**src/rtl/musa_cycle_sequencer.sv**
```systemverilog
// Multicycle FETCH/DECODE/EXEC/MEM/WB sequencer for the MUSA core.
// Drives datapath strobes, tracks call depth, and enforces memory-ack timeouts.
module musa_cycle_sequencer #(
    parameter int STACK_DEPTH = 16,
    parameter int MEM_TIMEOUT = 15
) (
    input  logic                                 clk,
    input  logic                                 rst_n,
    input  logic                                 start,
    input  logic [2:0]                           instr_class,
    input  logic                                 branch_taken,
    input  logic                                 imem_ack,
    input  logic                                 dmem_ack,
    output logic                                 imem_req,
    output logic                                 ir_load,
    output logic                                 rf_read,
    output logic                                 alu_en,
    output logic                                 dmem_req,
    output logic                                 dmem_we,
    output logic                                 rf_write,
    output logic                                 wb_sel_mem,
    output logic                                 pc_write,
    output logic [1:0]                           pc_src,
    output logic                                 stack_push,
    output logic                                 stack_pop,
    output logic [$clog2(STACK_DEPTH+1)-1:0]     stack_depth,
    output logic [2:0]                           state,
    output logic                                 halted,
    output logic                                 fault
);

    localparam int DW = $clog2(STACK_DEPTH + 1);
    localparam int CW = $clog2(MEM_TIMEOUT + 1);

    localparam logic [2:0] C_ALU    = 3'd0;
    localparam logic [2:0] C_LOAD   = 3'd1;
    localparam logic [2:0] C_STORE  = 3'd2;
    localparam logic [2:0] C_JUMP   = 3'd3;
    localparam logic [2:0] C_BRANCH = 3'd4;
    localparam logic [2:0] C_CALL   = 3'd5;
    localparam logic [2:0] C_RET    = 3'd6;
    localparam logic [2:0] C_HALT   = 3'd7;

    typedef enum logic [2:0] {
        S_IDLE   = 3'd0,
        S_FETCH  = 3'd1,
        S_DECODE = 3'd2,
        S_EXEC   = 3'd3,
        S_MEM    = 3'd4,
        S_WB     = 3'd5,
        S_HALT   = 3'd6,
        S_FAULT  = 3'd7
    } state_t;

    state_t          state_q, state_d;
    logic [2:0]      class_q, class_d;
    logic [DW-1:0]   depth_q, depth_d;
    logic [CW-1:0]   wait_q,  wait_d;

    always_ff @(posedge clk or negedge rst_n) begin
        if (!rst_n) begin
            state_q <= S_IDLE;
            class_q <= '0;
            depth_q <= '0;
            wait_q  <= '0;
        end else begin
            state_q <= state_d;
            class_q <= class_d;
            depth_q <= depth_d;
            wait_q  <= wait_d;
        end
    end

    always_comb begin
        state_d    = state_q;
        class_d    = class_q;
        depth_d    = depth_q;
        wait_d     = '0;
        imem_req   = 1'b0;
        ir_load    = 1'b0;
        rf_read    = 1'b0;
        alu_en     = 1'b0;
        dmem_req   = 1'b0;
        dmem_we    = 1'b0;
        rf_write   = 1'b0;
        wb_sel_mem = 1'b0;
        pc_write   = 1'b0;
        pc_src     = 2'd0;
        stack_push = 1'b0;
        stack_pop  = 1'b0;
        halted     = 1'b0;
        fault      = 1'b0;

        case (state_q)
            S_IDLE: begin
                if (start) state_d = S_FETCH;
            end
            S_FETCH: begin
                imem_req = 1'b1;
                ir_load  = imem_ack;
                if (imem_ack) begin
                    state_d = S_DECODE;
                end else begin
                    wait_d = wait_q + CW'(1);
                    if (wait_q == CW'(MEM_TIMEOUT - 1)) state_d = S_FAULT;
                end
            end
            S_DECODE: begin
                rf_read = 1'b1;
                class_d = instr_class;
                // Stack over/underflow is caught here so EXEC never issues a bad push/pop.
                if (instr_class == C_HALT)
                    state_d = S_HALT;
                else if (instr_class == C_RET && depth_q == '0)
                    state_d = S_FAULT;
                else if (instr_class == C_CALL && depth_q == DW'(STACK_DEPTH))
                    state_d = S_FAULT;
                else
                    state_d = S_EXEC;
            end
            S_EXEC: begin
                alu_en = 1'b1;
                case (class_q)
                    C_ALU:   state_d = S_WB;
                    C_LOAD,
                    C_STORE: state_d = S_MEM;
                    C_JUMP: begin
                        pc_write = 1'b1;
                        pc_src   = 2'd2;
                        state_d  = S_FETCH;
                    end
                    C_BRANCH: begin
                        pc_write = 1'b1;
                        pc_src   = branch_taken ? 2'd1 : 2'd0;
                        state_d  = S_FETCH;
                    end
                    C_CALL: begin
                        stack_push = 1'b1;
                        pc_write   = 1'b1;
                        pc_src     = 2'd2;
                        depth_d    = depth_q + DW'(1);
                        state_d    = S_FETCH;
                    end
                    C_RET: begin
                        stack_pop = 1'b1;
                        pc_write  = 1'b1;
                        pc_src    = 2'd3;
                        depth_d   = depth_q - DW'(1);
                        state_d   = S_FETCH;
                    end
                    default: state_d = S_FAULT;
                endcase
            end
            S_MEM: begin
                dmem_req = 1'b1;
                dmem_we  = (class_q == C_STORE);
                if (dmem_ack) begin
                    if (class_q == C_STORE) begin
                        pc_write = 1'b1;
                        state_d  = S_FETCH;
                    end else begin
                        state_d  = S_WB;
                    end
                end else begin
                    wait_d = wait_q + CW'(1);
                    if (wait_q == CW'(MEM_TIMEOUT - 1)) state_d = S_FAULT;
                end
            end
            S_WB: begin
                rf_write   = 1'b1;
                wb_sel_mem = (class_q == C_LOAD);
                pc_write   = 1'b1;
                state_d    = S_FETCH;
            end
            S_HALT:  halted = 1'b1;
            S_FAULT: fault  = 1'b1;
            default: state_d = S_FAULT;
        endcase
    end

    assign state       = state_q;
    assign stack_depth = depth_q;

endmodule

```
**config.mk**
```make
export PLATFORM = asap7
export DESIGN_NAME = musa_cycle_sequencer
export DESIGN_NICKNAME = d
export VERILOG_FILES = /design/src/rtl/musa_cycle_sequencer.sv
export SDC_FILE = /design/constraint.sdc
export NUM_CORES = 1
export LEC_CHECK = 0
export BUFFER_PORTS_ARGS = -buffer_cell BUFx3_ASAP7_75t_R
export CAP_MARGIN = 5
export CORE_ASPECT_RATIO = 2
export CORE_MARGIN = 1.5
export CORE_UTILIZATION = 32
export CORNER = BC
export DETAILED_ROUTE_END_ITERATION = 7
export PLACE_DENSITY = 0.58
export SETUP_SLACK_MARGIN = 2.0
export SLEW_MARGIN = 10
export SYNTH_ARGS = -nofsm -noshare
export SYNTH_HDL_FRONTEND = slang
export SYNTH_SLANG_ARGS = --single-unit
```
**constraint.sdc**
```tcl
# times in ps, capacitances in fF
create_clock -name clk -period 310 [get_ports clk]
set_input_delay 46.5 -clock clk [delete_from_list [all_inputs] [get_ports clk]]
set_output_delay 46.5 -clock clk [all_outputs]
set_load 2 [all_outputs]
```
== Word-level counts from Yosys, hierarchy flattened ==
Index checks and enable logic that the tools add are counted.
W data, S select, Z words.
Storage, ports and cells
  flip-flop bits (word level): 15
  logic and storage cells: 73
  output and inout bits: 23
Operators by class
  add/sub/neg operators: 3
  multiplexer cells: 35
  eq/ne operators: 19
  reductions and logical operators: 12
Operators with widths (count)
  $eq A3 B3 Y1 const B: 10
  $mux W3: 8
  $mux W1: 18
  $pmux W3 S6: 1
  $eq A3 B2 Y1 const B: 4
  $pmux W5 S2: 1
  $pmux W3 S3: 1
  $mux W4: 2
  $pmux W4 S2: 1
  $eq A3 B1 Y1 const B: 2
  $logic_not A3 Y1: 2
  $pmux W2 S3: 1
  $reduce_bool A6 Y1: 1
  $add A5 B1 Y5 const B: 1
  $eq A5 B5 Y1 const B: 1
  $logic_not A5 Y1: 1
  $sub A5 B1 Y5 const B: 1
  $add A4 B1 Y4 const B: 1
  $eq A4 B4 Y1 const B: 1
  $reduce_and A2 Y1: 2
  $reduce_or A2 Y1: 2
  $reduce_or A4 Y1: 1
  $pmux W1 S3: 1
  $logic_and A1 B1 Y1: 2
  other kinds (3): 3

== Logic depth before layout (Yosys ltp) ==
Gate-level depths: netlist (run 1).
  word-level depth: 6
  mapped depth: 8
  mapped depth without buffers: 7

== Least setup slack after synthesis (run 1) ==
Ideal clock, no wire load.
  path type: register to register
  start point: register class_q[1]
  end point: register depth_q[4] (netlist: stack_depth[4])
  buffers on the path: 1
  path slack: 106.4 ps
  arrival: 188.2 ps
  stages on the path, launching flop included: 9
  clock period less this slack: 203.6 ps
  required time: 294.6 ps
  cells stage by stage: DFFASRHQNx1 -> BUFx6f -> NOR2x1 -> AND2x2 -> FAx1 -> AND3x1 -> AND3x1 -> OAI21x1 -> XNOR2x1
Between the ends
  cells in the longest elaborated chain, start to end: 3
RTL lines
  start: declaration: line 56  | logic [2:0] class_q, class_d;
  start signal: assignment: line 68  | class_q <= class_d;
  $eq A3 B3 Y1: line 123  | case (class_q)
  $reduce_bool A2 Y1 (no source line)
  $reduce_and A2 Y1 (no source line)
  end signal: assignment: line 69  | depth_q <= depth_d;
  end: declaration: line 57  | logic [DW-1:0] depth_q, depth_d;
Several ways; a longest one is shown, not always the timed one.
A chain may end at the register's enable or synchronous reset.

== Worst setup path in the final report (run 1) ==
  start point: register state_q[0] (netlist: state[0])
  end point: output port pc_src[0]
Between the ends
  cells in the longest elaborated chain, start to end: 2
RTL lines
  start: declaration: line 55  | state_t state_q, state_d;
  start signal: assignment: line 67  | state_q <= state_d;
  $eq A3 B2 Y1: line 94  | case (state_q)
  $mux W2: line 94
  end: declaration: line 23  | output logic [1:0] pc_src,
Every way passes these cells.

==> results by group, run 1 <==
Outcome
  • Status: completed

Setup path
  • Worst Path Arrival: 217 ps
  • Slowest-stage cell, CP: DFFASRHQNx1
  • CP Capture Type: output port
  • Critical Path RT: 264 ps
  • CP Cell Sequence: INVx8 > AND3x1 > AND2x2 > OA211x2 > BUFx3
  • Crit path launch: state[0]
  • CP startpoint kind: flip-flop
  • Worst R2R Start: class_q[1]
  • Critical Path Max Stage Delay: 72 ps
  • Critical path class: flip-flop to output port
  • Max FO, Critical Path: 10

Floorplan
  • Die Span X: 8.20 um
  • Row count: 38
  • Initial Utilization: 0.326
  • Ports: 32
  • Core area: 53.2 sq um
  • Die height: 13.4 um
  • Die ar.: 110 sq um

Detailed routing
  • Initial DRT Pass Iterations: 2
  • Routed Antenna Nets: 0
  • DR vias: 1,348
  • Final wirelength: 384 um
  • Number of vias per cell: 5.41
  • Top Layer Used: M5
  • Wire length per cell: 1.54 um
  • Routed M3 length: 213 um
  • DRT iter0 DRCs: 28
  • Remaining DRCs: 0
  • M4 WL: 30 um
  • M2 wire length: 120 um

Timing
  • Slew headroom: 0.712
  • Slew at the pin with the worst max-slew slack: 92.2 ps
  • Max Freq: 3.80 GHz
  • Clock skew: 2.17 ps
  • TNS Setup: 0 ps
  • Final setup viols: 0
  • Fin crit period: 263 ps
  • Final Hold Fails: 0
  • Final Cycle Share: 0.849
  • Slew Limit Fails: 0
  • RSZ-0062 raised after global routing: no
  • Min Hold Slack: 11.3 ps

Final layout
  • Ant. Diodes: 0
  • Area Overhead vs Synth: 29.8%
  • Layout Nets: 184
  • Layout cell share with drive strength beyond 1: 0.387
  • Fill cells: 297

Clock network
  • CTS max path bufs: 2
  • CTS H-Tree Depth: 1
  • Clock transition at path regs: 21 ps
  • CTS Buf Count: 3
  • Postcts setup bufs: 0
  • Number of buffers inserted by hold repair at cts: 0
  • Post-CTS sizing: 0
  • Root Driver: BUFx2
  • Worst skew pair latency: 33 ps
  • CTS tree: built
  • Clk sinks: 15

Global routing
  • Vias in the first global route: 1,333
  • Grt total ovfl: 0
  • First-pass GRT wire length: 630 um
  • GRT Total Usage: 0.0433
  • Largest net degree at the start of global routing: 16

Synthesis
  • Yosys reg bits: 15
  • Synth top area share: 0.328
  • Fraction of registers with async set/reset: 1.00
  • Cell with the most instances after synthesis: INVx1
  • Main area contributors after synthesis: DFFASRHQNx1, AND3x1, AND2x2
  • Synth top cells by count: INVx1, DFFASRHQNx1, AND3x1, AND2x2
  • Post-Synthesis Cells: 131
  • Synth Flop Type: DFFASRHQNx1
  • Register area share after synthesis: 0.328
  • Avg Cell Area, Syn: 0.132 sq um
  • Synth Cell Area: 17.3 sq um
  • Syn. warnings: 1
  • Synth cell types: 36
  • Biggest area consumer among synthesized cells: DFFASRHQNx1

Place
  • I/O Buffers: 31
  • DPL Wire Length: 324 um
  • Gpl congestion: 0.547

Power
  • Worst vdd ir: 0.00776 V
  • Total power: 0.613 mW
  • Leak: 11.9 nW
  • P per Cell Area: 27,300 nW/um^2

Min path
  • Worst min-delay path class: input pin to asynchronous set/reset pin

Run
  • MaxCap Viol Count: 0
area by class of cell:
| type | instances | area, sq um | area share |
|---|---|---|---|
| clock buffer | 4 | 0.452 | 0.0201 |
| tie | 15 | 0.656 | 0.0292 |
| tap | 76 | 2.22 | 0.0986 |
| sequential | 15 | 5.69 | 0.253 |
| multi-input combinational | 89 | 9.77 | 0.434 |
| timing repair buffer | 32 | 2.80 | 0.125 |
| inverter | 18 | 0.904 | 0.0402 |
critical path: cells and delay by family, from the launching register on:
family | cells | cell delay, ps
compound gates | 1 | 20
flops | 1 | 72
simple gates | 2 | 58
buf+inv | 2 | 30
worst paths after layout:
| path | to | slack [ps] | depth (start not counted) |
|---|---|---|---|
| min reg2reg | stack_depth[3] | 48 | 1 |
| min | wait_q[3] | 11 | 1 |
| min in group clk | state[0] | 36 | 4 |
| max | pc_src[0] | 47 | 5 |
| max reg2reg | stack_depth[4] | 69 | 7 |
| max in group asynchronous | wait_q[1] | 288 | 1 |
kinds of logic after synthesis:
family	after synthesis	share of synthesized area
AND/OR/NAND/NOR	55	0.309
buffers and inverters	26	0.105
AO/OA/AOI/OAI	25	0.166
flip-flops	15	0.328
XOR/XNOR	8	0.0774
adder cells (fa/ha/maj)	1	0.0118
other	1	0.00253
metal layers:
metal | vias up | track usage
M7 | - | 0
M6 | 0 | 0
M5 | 0 | 0.0153
M4 | 24 | 0.0160
M3 | 82 | 0.0996
M2 | 732 | 0.0769
M1 | 510 | -
cell usage in the layout (no fill, tap or decap), types with 2 or more instances in the layout:
cell and count:
AND2x2 10, AND3x1 11, AND4x1 6, AO21x1 3
AOI21x1 5, BUFx2 3, BUFx3 32, DFFASRHQNx1 15
INVx1 16, NAND2x1 7, NOR2x1 3, OA21x2 7
OAI21x1 5, OR2x2 2, OR3x1 5, OR3x2 2
OR4x1 4, TIEHIx1 15, XNOR2x1 3, XOR2x2 3
flip-flops by register name, indices dropped and copies added, names as in the netlist:
| name | count |
|---|---|
| class_q | 3 |
| stack_depth | 5 |
| wait_q | 4 |
| state | 3 |
stage by stage:
step	instance area [sq um]	utilization	cells	worst slack [ps]
CTS	22.5	0.423	249	48.1
global placement	22.0	0.414	245	78.4
detailed placement	22.0	0.414	245	74.5
finish	22.5	0.423	249	46.9
floorplan	17.9	-	145	106
global route	22.5	0.423	249	40.2
where the power goes:
part / switching (mW) / internal, mW
clock: 0.0254 / 0.0348
sequential: 0.0665 / 0.109
combinational: 0.188 / 0.189
total: 0.280 / 0.333
(Power assumes the default switching activity.)
==> inputs of run 2 (changes only) <==
Clock period 310 ps to 245 ps, I/O delays scaled along.
==> results by group, run 2 (synthesis results as in run 1) <==
Outcome
  • Status: completed

Power
  • Clock share of power: 0.065
  • Sequential power share: 0.234
  • Leak: 12.4 nW
  • Worst vdd ir: 0.00842 V
  • Total power: 0.801 mW
  • Internal power: 0.434 mW
  • Sw Share: 0.458
  • Gate power share: 0.701
  • P per Cell Area: 34,600 nW/um^2
  • P_sw: 0.367 mW

Place
  • Placed instance area: 22.4 sq um
  • Gpl congestion: 0.538
  • DPL Wire Length: 353 um
  • I/O Buffers: 31

Clock network
  • CTS H-Tree Depth: 1
  • Post-CTS sizing: 0
  • CTS tree: built
  • Root Driver: BUFx2
  • CTS Buf Count: 3
  • Worst skew pair latency: 31 ps
  • Clk sinks: 15
  • Clock transition at path regs: 21 ps
  • CTS max path bufs: 2

Floorplan
  • Row count: 38
  • Die ar.: 110 sq um
  • Core area: 53.2 sq um
  • Die Span X: 8.20 um
  • Die height: 13.4 um
  • Initial Utilization: 0.326
  • Ports: 32

Run
  • MaxCap Viol Count: 0

Timing
  • Slew at the pin with the worst max-slew slack: 59.7 ps
  • Final setup viols: 0
  • Fin crit period: 230 ps
  • Final Cycle Share: 0.938
  • RSZ-0062 raised after global routing: no
  • Slew headroom: 0.814
  • Final Hold Fails: 0
  • Clock skew: 2.27 ps
  • Max Freq: 4.35 GHz
  • TNS Setup: 0 ps
  • Slew Limit Fails: 0

Detailed routing
  • Remaining DRCs: 0
  • Wire length per cell: 1.64 um
  • Initial DRT Pass Iterations: 2
  • DR vias: 1,363
  • DRT iter0 DRCs: 14
  • Routed Antenna Nets: 0
  • Final wirelength: 423 um
  • Number of vias per cell: 5.28

Global routing
  • Largest net degree at the start of global routing: 16
  • Vias in the first global route: 1,327
  • Grt total ovfl: 0
  • GRT Total Usage: 0.0467
  • First-pass GRT wire length: 662 um

Setup path
  • Max FO, Critical Path: 10
  • Worst Path Arrival: 193 ps
  • CP startpoint kind: flip-flop
  • CP Capture Type: output port
  • Critical path class: flip-flop to output port
  • Critical Path RT: 208 ps

Final layout
  • Max FFs per register: 5
  • Commonest cells after routing, fill and taps aside: BUFx3, INVx1, DFFASRHQNx1, TIEHIx1, AND3x1
  • Ant. Diodes: 0
  • Layout Nets: 193
  • Finished Cell Area: 23.2 sq um
  • Area Overhead vs Synth: 33.8%
  • Layout cell share with drive strength beyond 1: 0.418
  • Post-layout util: 0.436
  • Commonest non-fill, non-tap cell in the layout: BUFx3

Min path
  • Worst min-delay path class: input pin to asynchronous set/reset pin
==> run 2: changes by cell type in the layout (fill, tap and decap cells not counted) <==
cell / change
BUFx12: -1
BUFx2: +1
BUFx3: +8
BUFx6f: +1
==> run 2: through the flow <==
step | hold slack, ps | instances | setup WS, ps
CTS | 2.13 | 258 | 17.2
finish | 1.47 | 258 | 15.2
detailed placement | 40.8 | 249 | 34.2
global route | 2.11 | 258 | 9.70
floorplan | 19.8 | 145 | 41.4
global placement | 40.3 | 249 | 35.7
==> run 2: layout make-up <==
class,instances,area [sq um]
Fill cell,290,30.0
Tie cell,15,0.656
Sequential cell,15,5.69
Timing Repair Buffer,41,3.65
Multi-Input combinational cell,89,9.77
Clock buffer,4,0.292
Tap cell,76,2.22
Inverter,18,0.904
==> run 2: worst max-delay path, stage by stage, from the launching register on <==
cell and delay, ps:
DFFASRHQNx1 44, BUFx6f 18, INVx8 8, AND3x1 33
AND2x2 22, OA211x2 19, BUFx3 13
==> run 2: power by group through the flow <==
stage / sequential [mW] / clock, mW / combinational (mW)
2_1_floorplan: 0.180 / 0 / 0.439
4_1_cts: 0.187 / 0.0528 / 0.564
6_report: 0.187 / 0.0520 / 0.561
3_5_place_dp: 0.207 / 0 / 0.519
3_3_place_gp: 0.205 / 0 / 0.516
5_1_grt: 0.190 / 0.0561 / 0.585
==> run 2: path summary, 6_finish.rpt <==
| kind | slack [ps] | end | start | cells after the start |
|---|---|---|---|---|
| worst max-delay path | 15 | pc_src[0] | state[0] | 6 |
| worst min-delay path | 1 | wait_q[1] | rst_n | 1 |
| min in group clk | 28 | state[0] | instr_class[1] | 4 |
| worst max register to register | 38 | stack_depth[4] | class_q[1] | 7 |
| max in group asynchronous | 232 | state[1] | rst_n | 1 |
| worst min register to register | 48 | stack_depth[3] | stack_depth[3] | 1 |
==> run 2: routing by layer <==
metal  track usage  wire, um  vias up  part of all wire
M3           0.116       249       67              0.59
M2          0.0761       124      749              0.29
M1               -         -      526                 -
M6               0         0        0                 0
M5          0.0131        18        0             0.043
M7               0         0        -                 0
M4          0.0168        31       21             0.073
==> run 2: repair_timing <==
item / in CTS / in global routing
setup endpoints to repair: 3 / 0
setup buffers: 5 / 0
hold buffers: 0 / 0
==> inputs of run 3 (changes only) <==
Settings changed: CELL_PAD_IN_SITES_DETAIL_PLACEMENT from default to 2, CELL_PAD_IN_SITES_GLOBAL_PLACEMENT from default to 2, PLACE_DENSITY 0.58 to 0.8.
==> results by group, run 3 (synthesis results as in run 1) <==
Setup path
  • CP startpoint kind: flip-flop
  • Critical path class: flip-flop to output port
  • R2R cell count: 6
  • Critical Path RT: 208 ps
  • Worst Path Arrival: 196 ps
  • Worst reg2reg path endpoint: stack_depth[4]
  • Worst R2R Start: class_q[0]
  • CP Capture Type: output port
  • Max FO, Critical Path: 9
  • R2R Setup Slk: 43 ps

Clock network
  • CTS Buf Count: 3
  • Post-CTS sizing: 0
  • CTS max path bufs: 2
  • Clock transition at path regs: 21 ps
  • Root Driver: BUFx2
  • Clk sinks: 15
  • Worst skew pair latency: 34 ps
  • CTS H-Tree Depth: 1
  • CTS tree: built

Detailed routing
  • M2 wire length: 163 um
  • DR vias: 1,407
  • Remaining DRCs: 0
  • Initial DRT Pass Iterations: 2
  • Final wirelength: 499 um
  • Routed Antenna Nets: 0
  • Routed M3 length: 283 um
  • M4 WL: 34 um
  • DRT iter0 DRCs: 26
  • Number of vias per cell: 5.45
  • Wire length per cell: 1.93 um

Floorplan
  • Die Span X: 8.20 um
  • Row count: 38
  • Core area: 53.2 sq um
  • Ports: 32
  • Die height: 13.4 um
  • Initial Utilization: 0.326
  • Die ar.: 110 sq um

Timing
  • RSZ-0062 raised after global routing: no
  • Slew Limit Fails: 0
  • Max Freq: 4.29 GHz
  • Fin crit period: 233 ps
  • Final Hold Fails: 0
  • Final Cycle Share: 0.951
  • Slew headroom: 0.805
  • Clock skew: 2.66 ps
  • Final setup viols: 0
  • Slew at the pin with the worst max-slew slack: 62.4 ps
  • TNS Setup: 0 ps

Final layout
  • Layout cell share with drive strength beyond 1: 0.418
  • Layout Nets: 193
  • Max FFs per register: 5
  • Post-route non-filler standard cell count: 258
  • Area Overhead vs Synth: 34.3%
  • Post-layout util: 0.437
  • Commonest non-fill, non-tap cell in the layout: BUFx3
  • Finished Cell Area: 23.3 sq um
  • Commonest cells after routing, fill and taps aside: BUFx3, INVx1, DFFASRHQNx1, TIEHIx1, AND3x1
  • Ant. Diodes: 0

Run
  • MaxCap Viol Count: 0

Global routing
  • Vias in the first global route: 1,431
  • GRT Total Usage: 0.0560
  • First-pass GRT wire length: 771 um
  • Largest net degree at the start of global routing: 16
  • Grt total ovfl: 0

Place
  • Placed instance area: 22.6 sq um
  • Gpl congestion: 0.552
  • Placed cells: 251
  • I/O Buffers: 31
  • DPL Wire Length: 411 um

Outcome
  • Status: completed

Power
  • Worst vdd ir: 0.00971 V
  • Leak: 12.5 nW
  • P per Cell Area: 35,700 nW/um^2

Min path
  • Worst min-delay path class: input pin to asynchronous set/reset pin
## run 3: cell count changes in the layout (fill, tap and decap cells not counted)
cell	previous run	this run
BUFx12	0	1
BUFx6f	1	0
## run 3: final cells by class
cell class              count  area (sq um)
fillers                   367          29.9
inverters                  18         0.904
multi-input cells          89          9.77
repair buffers             41          3.57
well taps                  76          2.22
clock buffers               4         0.452
flip-flops and latches     15          5.69
tie cells                  15         0.656
## run 3: metal layers
| layer | vias up | track usage | share of wire |
|---|---|---|---|
| M3 | 59 | 0.129 | 0.57 |
| M2 | 810 | 0.0946 | 0.33 |
| M4 | 12 | 0.0228 | 0.068 |
| M5 | 0 | 0.0233 | 0.034 |
| M6 | 0 | 0 | 0 |
| M7 | - | 0 | 0 |
| M1 | 526 | - | - |
## run 3: worst max path at each step
stage / startpoint / end / slack, ps / cells past startpoint
2_1_floorplan: class_q[1] / stack_depth[4] / 41 / 8
3_3_place_gp: state[0] / pc_write / 44 / 5
3_5_place_dp: state[0] / pc_write / 39 / 5
4_1_cts: state[2] / wb_sel_mem / 11 / 4
5_1_grt: state[2] / wb_sel_mem / 4 / 4
6_report: state[2] / wb_sel_mem / 12 / 4
## run 3: worst max-delay path: stages (launching register included)
cell and delay, ps:
DFFASRHQNx1 68, INVx1 30, AND3x1 26, AND4x1 23
BUFx3 14
## run 3: timing repair
action | CTS | global route
hold buffers | 1 | 0
hold endpoints to repair | 8 | 0
endpoints found under the setup margin | 1 | 0
setup buffers | 2 | 0
## run 3: power breakdown
part | switching, mW | internal [mW] | leakage [nW]
logic | 0.293 | 0.267 | 10.4
clock network | 0.0339 | 0.0440 | 0.359
registers | 0.0539 | 0.138 | 1.69
## run 3: metrics by stage
stage / total power, mW / hold slack, ps / worst slack [ps]
after CTS: 0.835 / 10.9 / 10.9
after detailed placement: 0.748 / 40.5 / 39.5
after global routing: 0.860 / 10.3 / 3.88
after floorplan: 0.619 / 19.8 / 41.4
after global placement: 0.734 / 40.4 / 44.3
final: 0.830 / 12.3 / 11.9
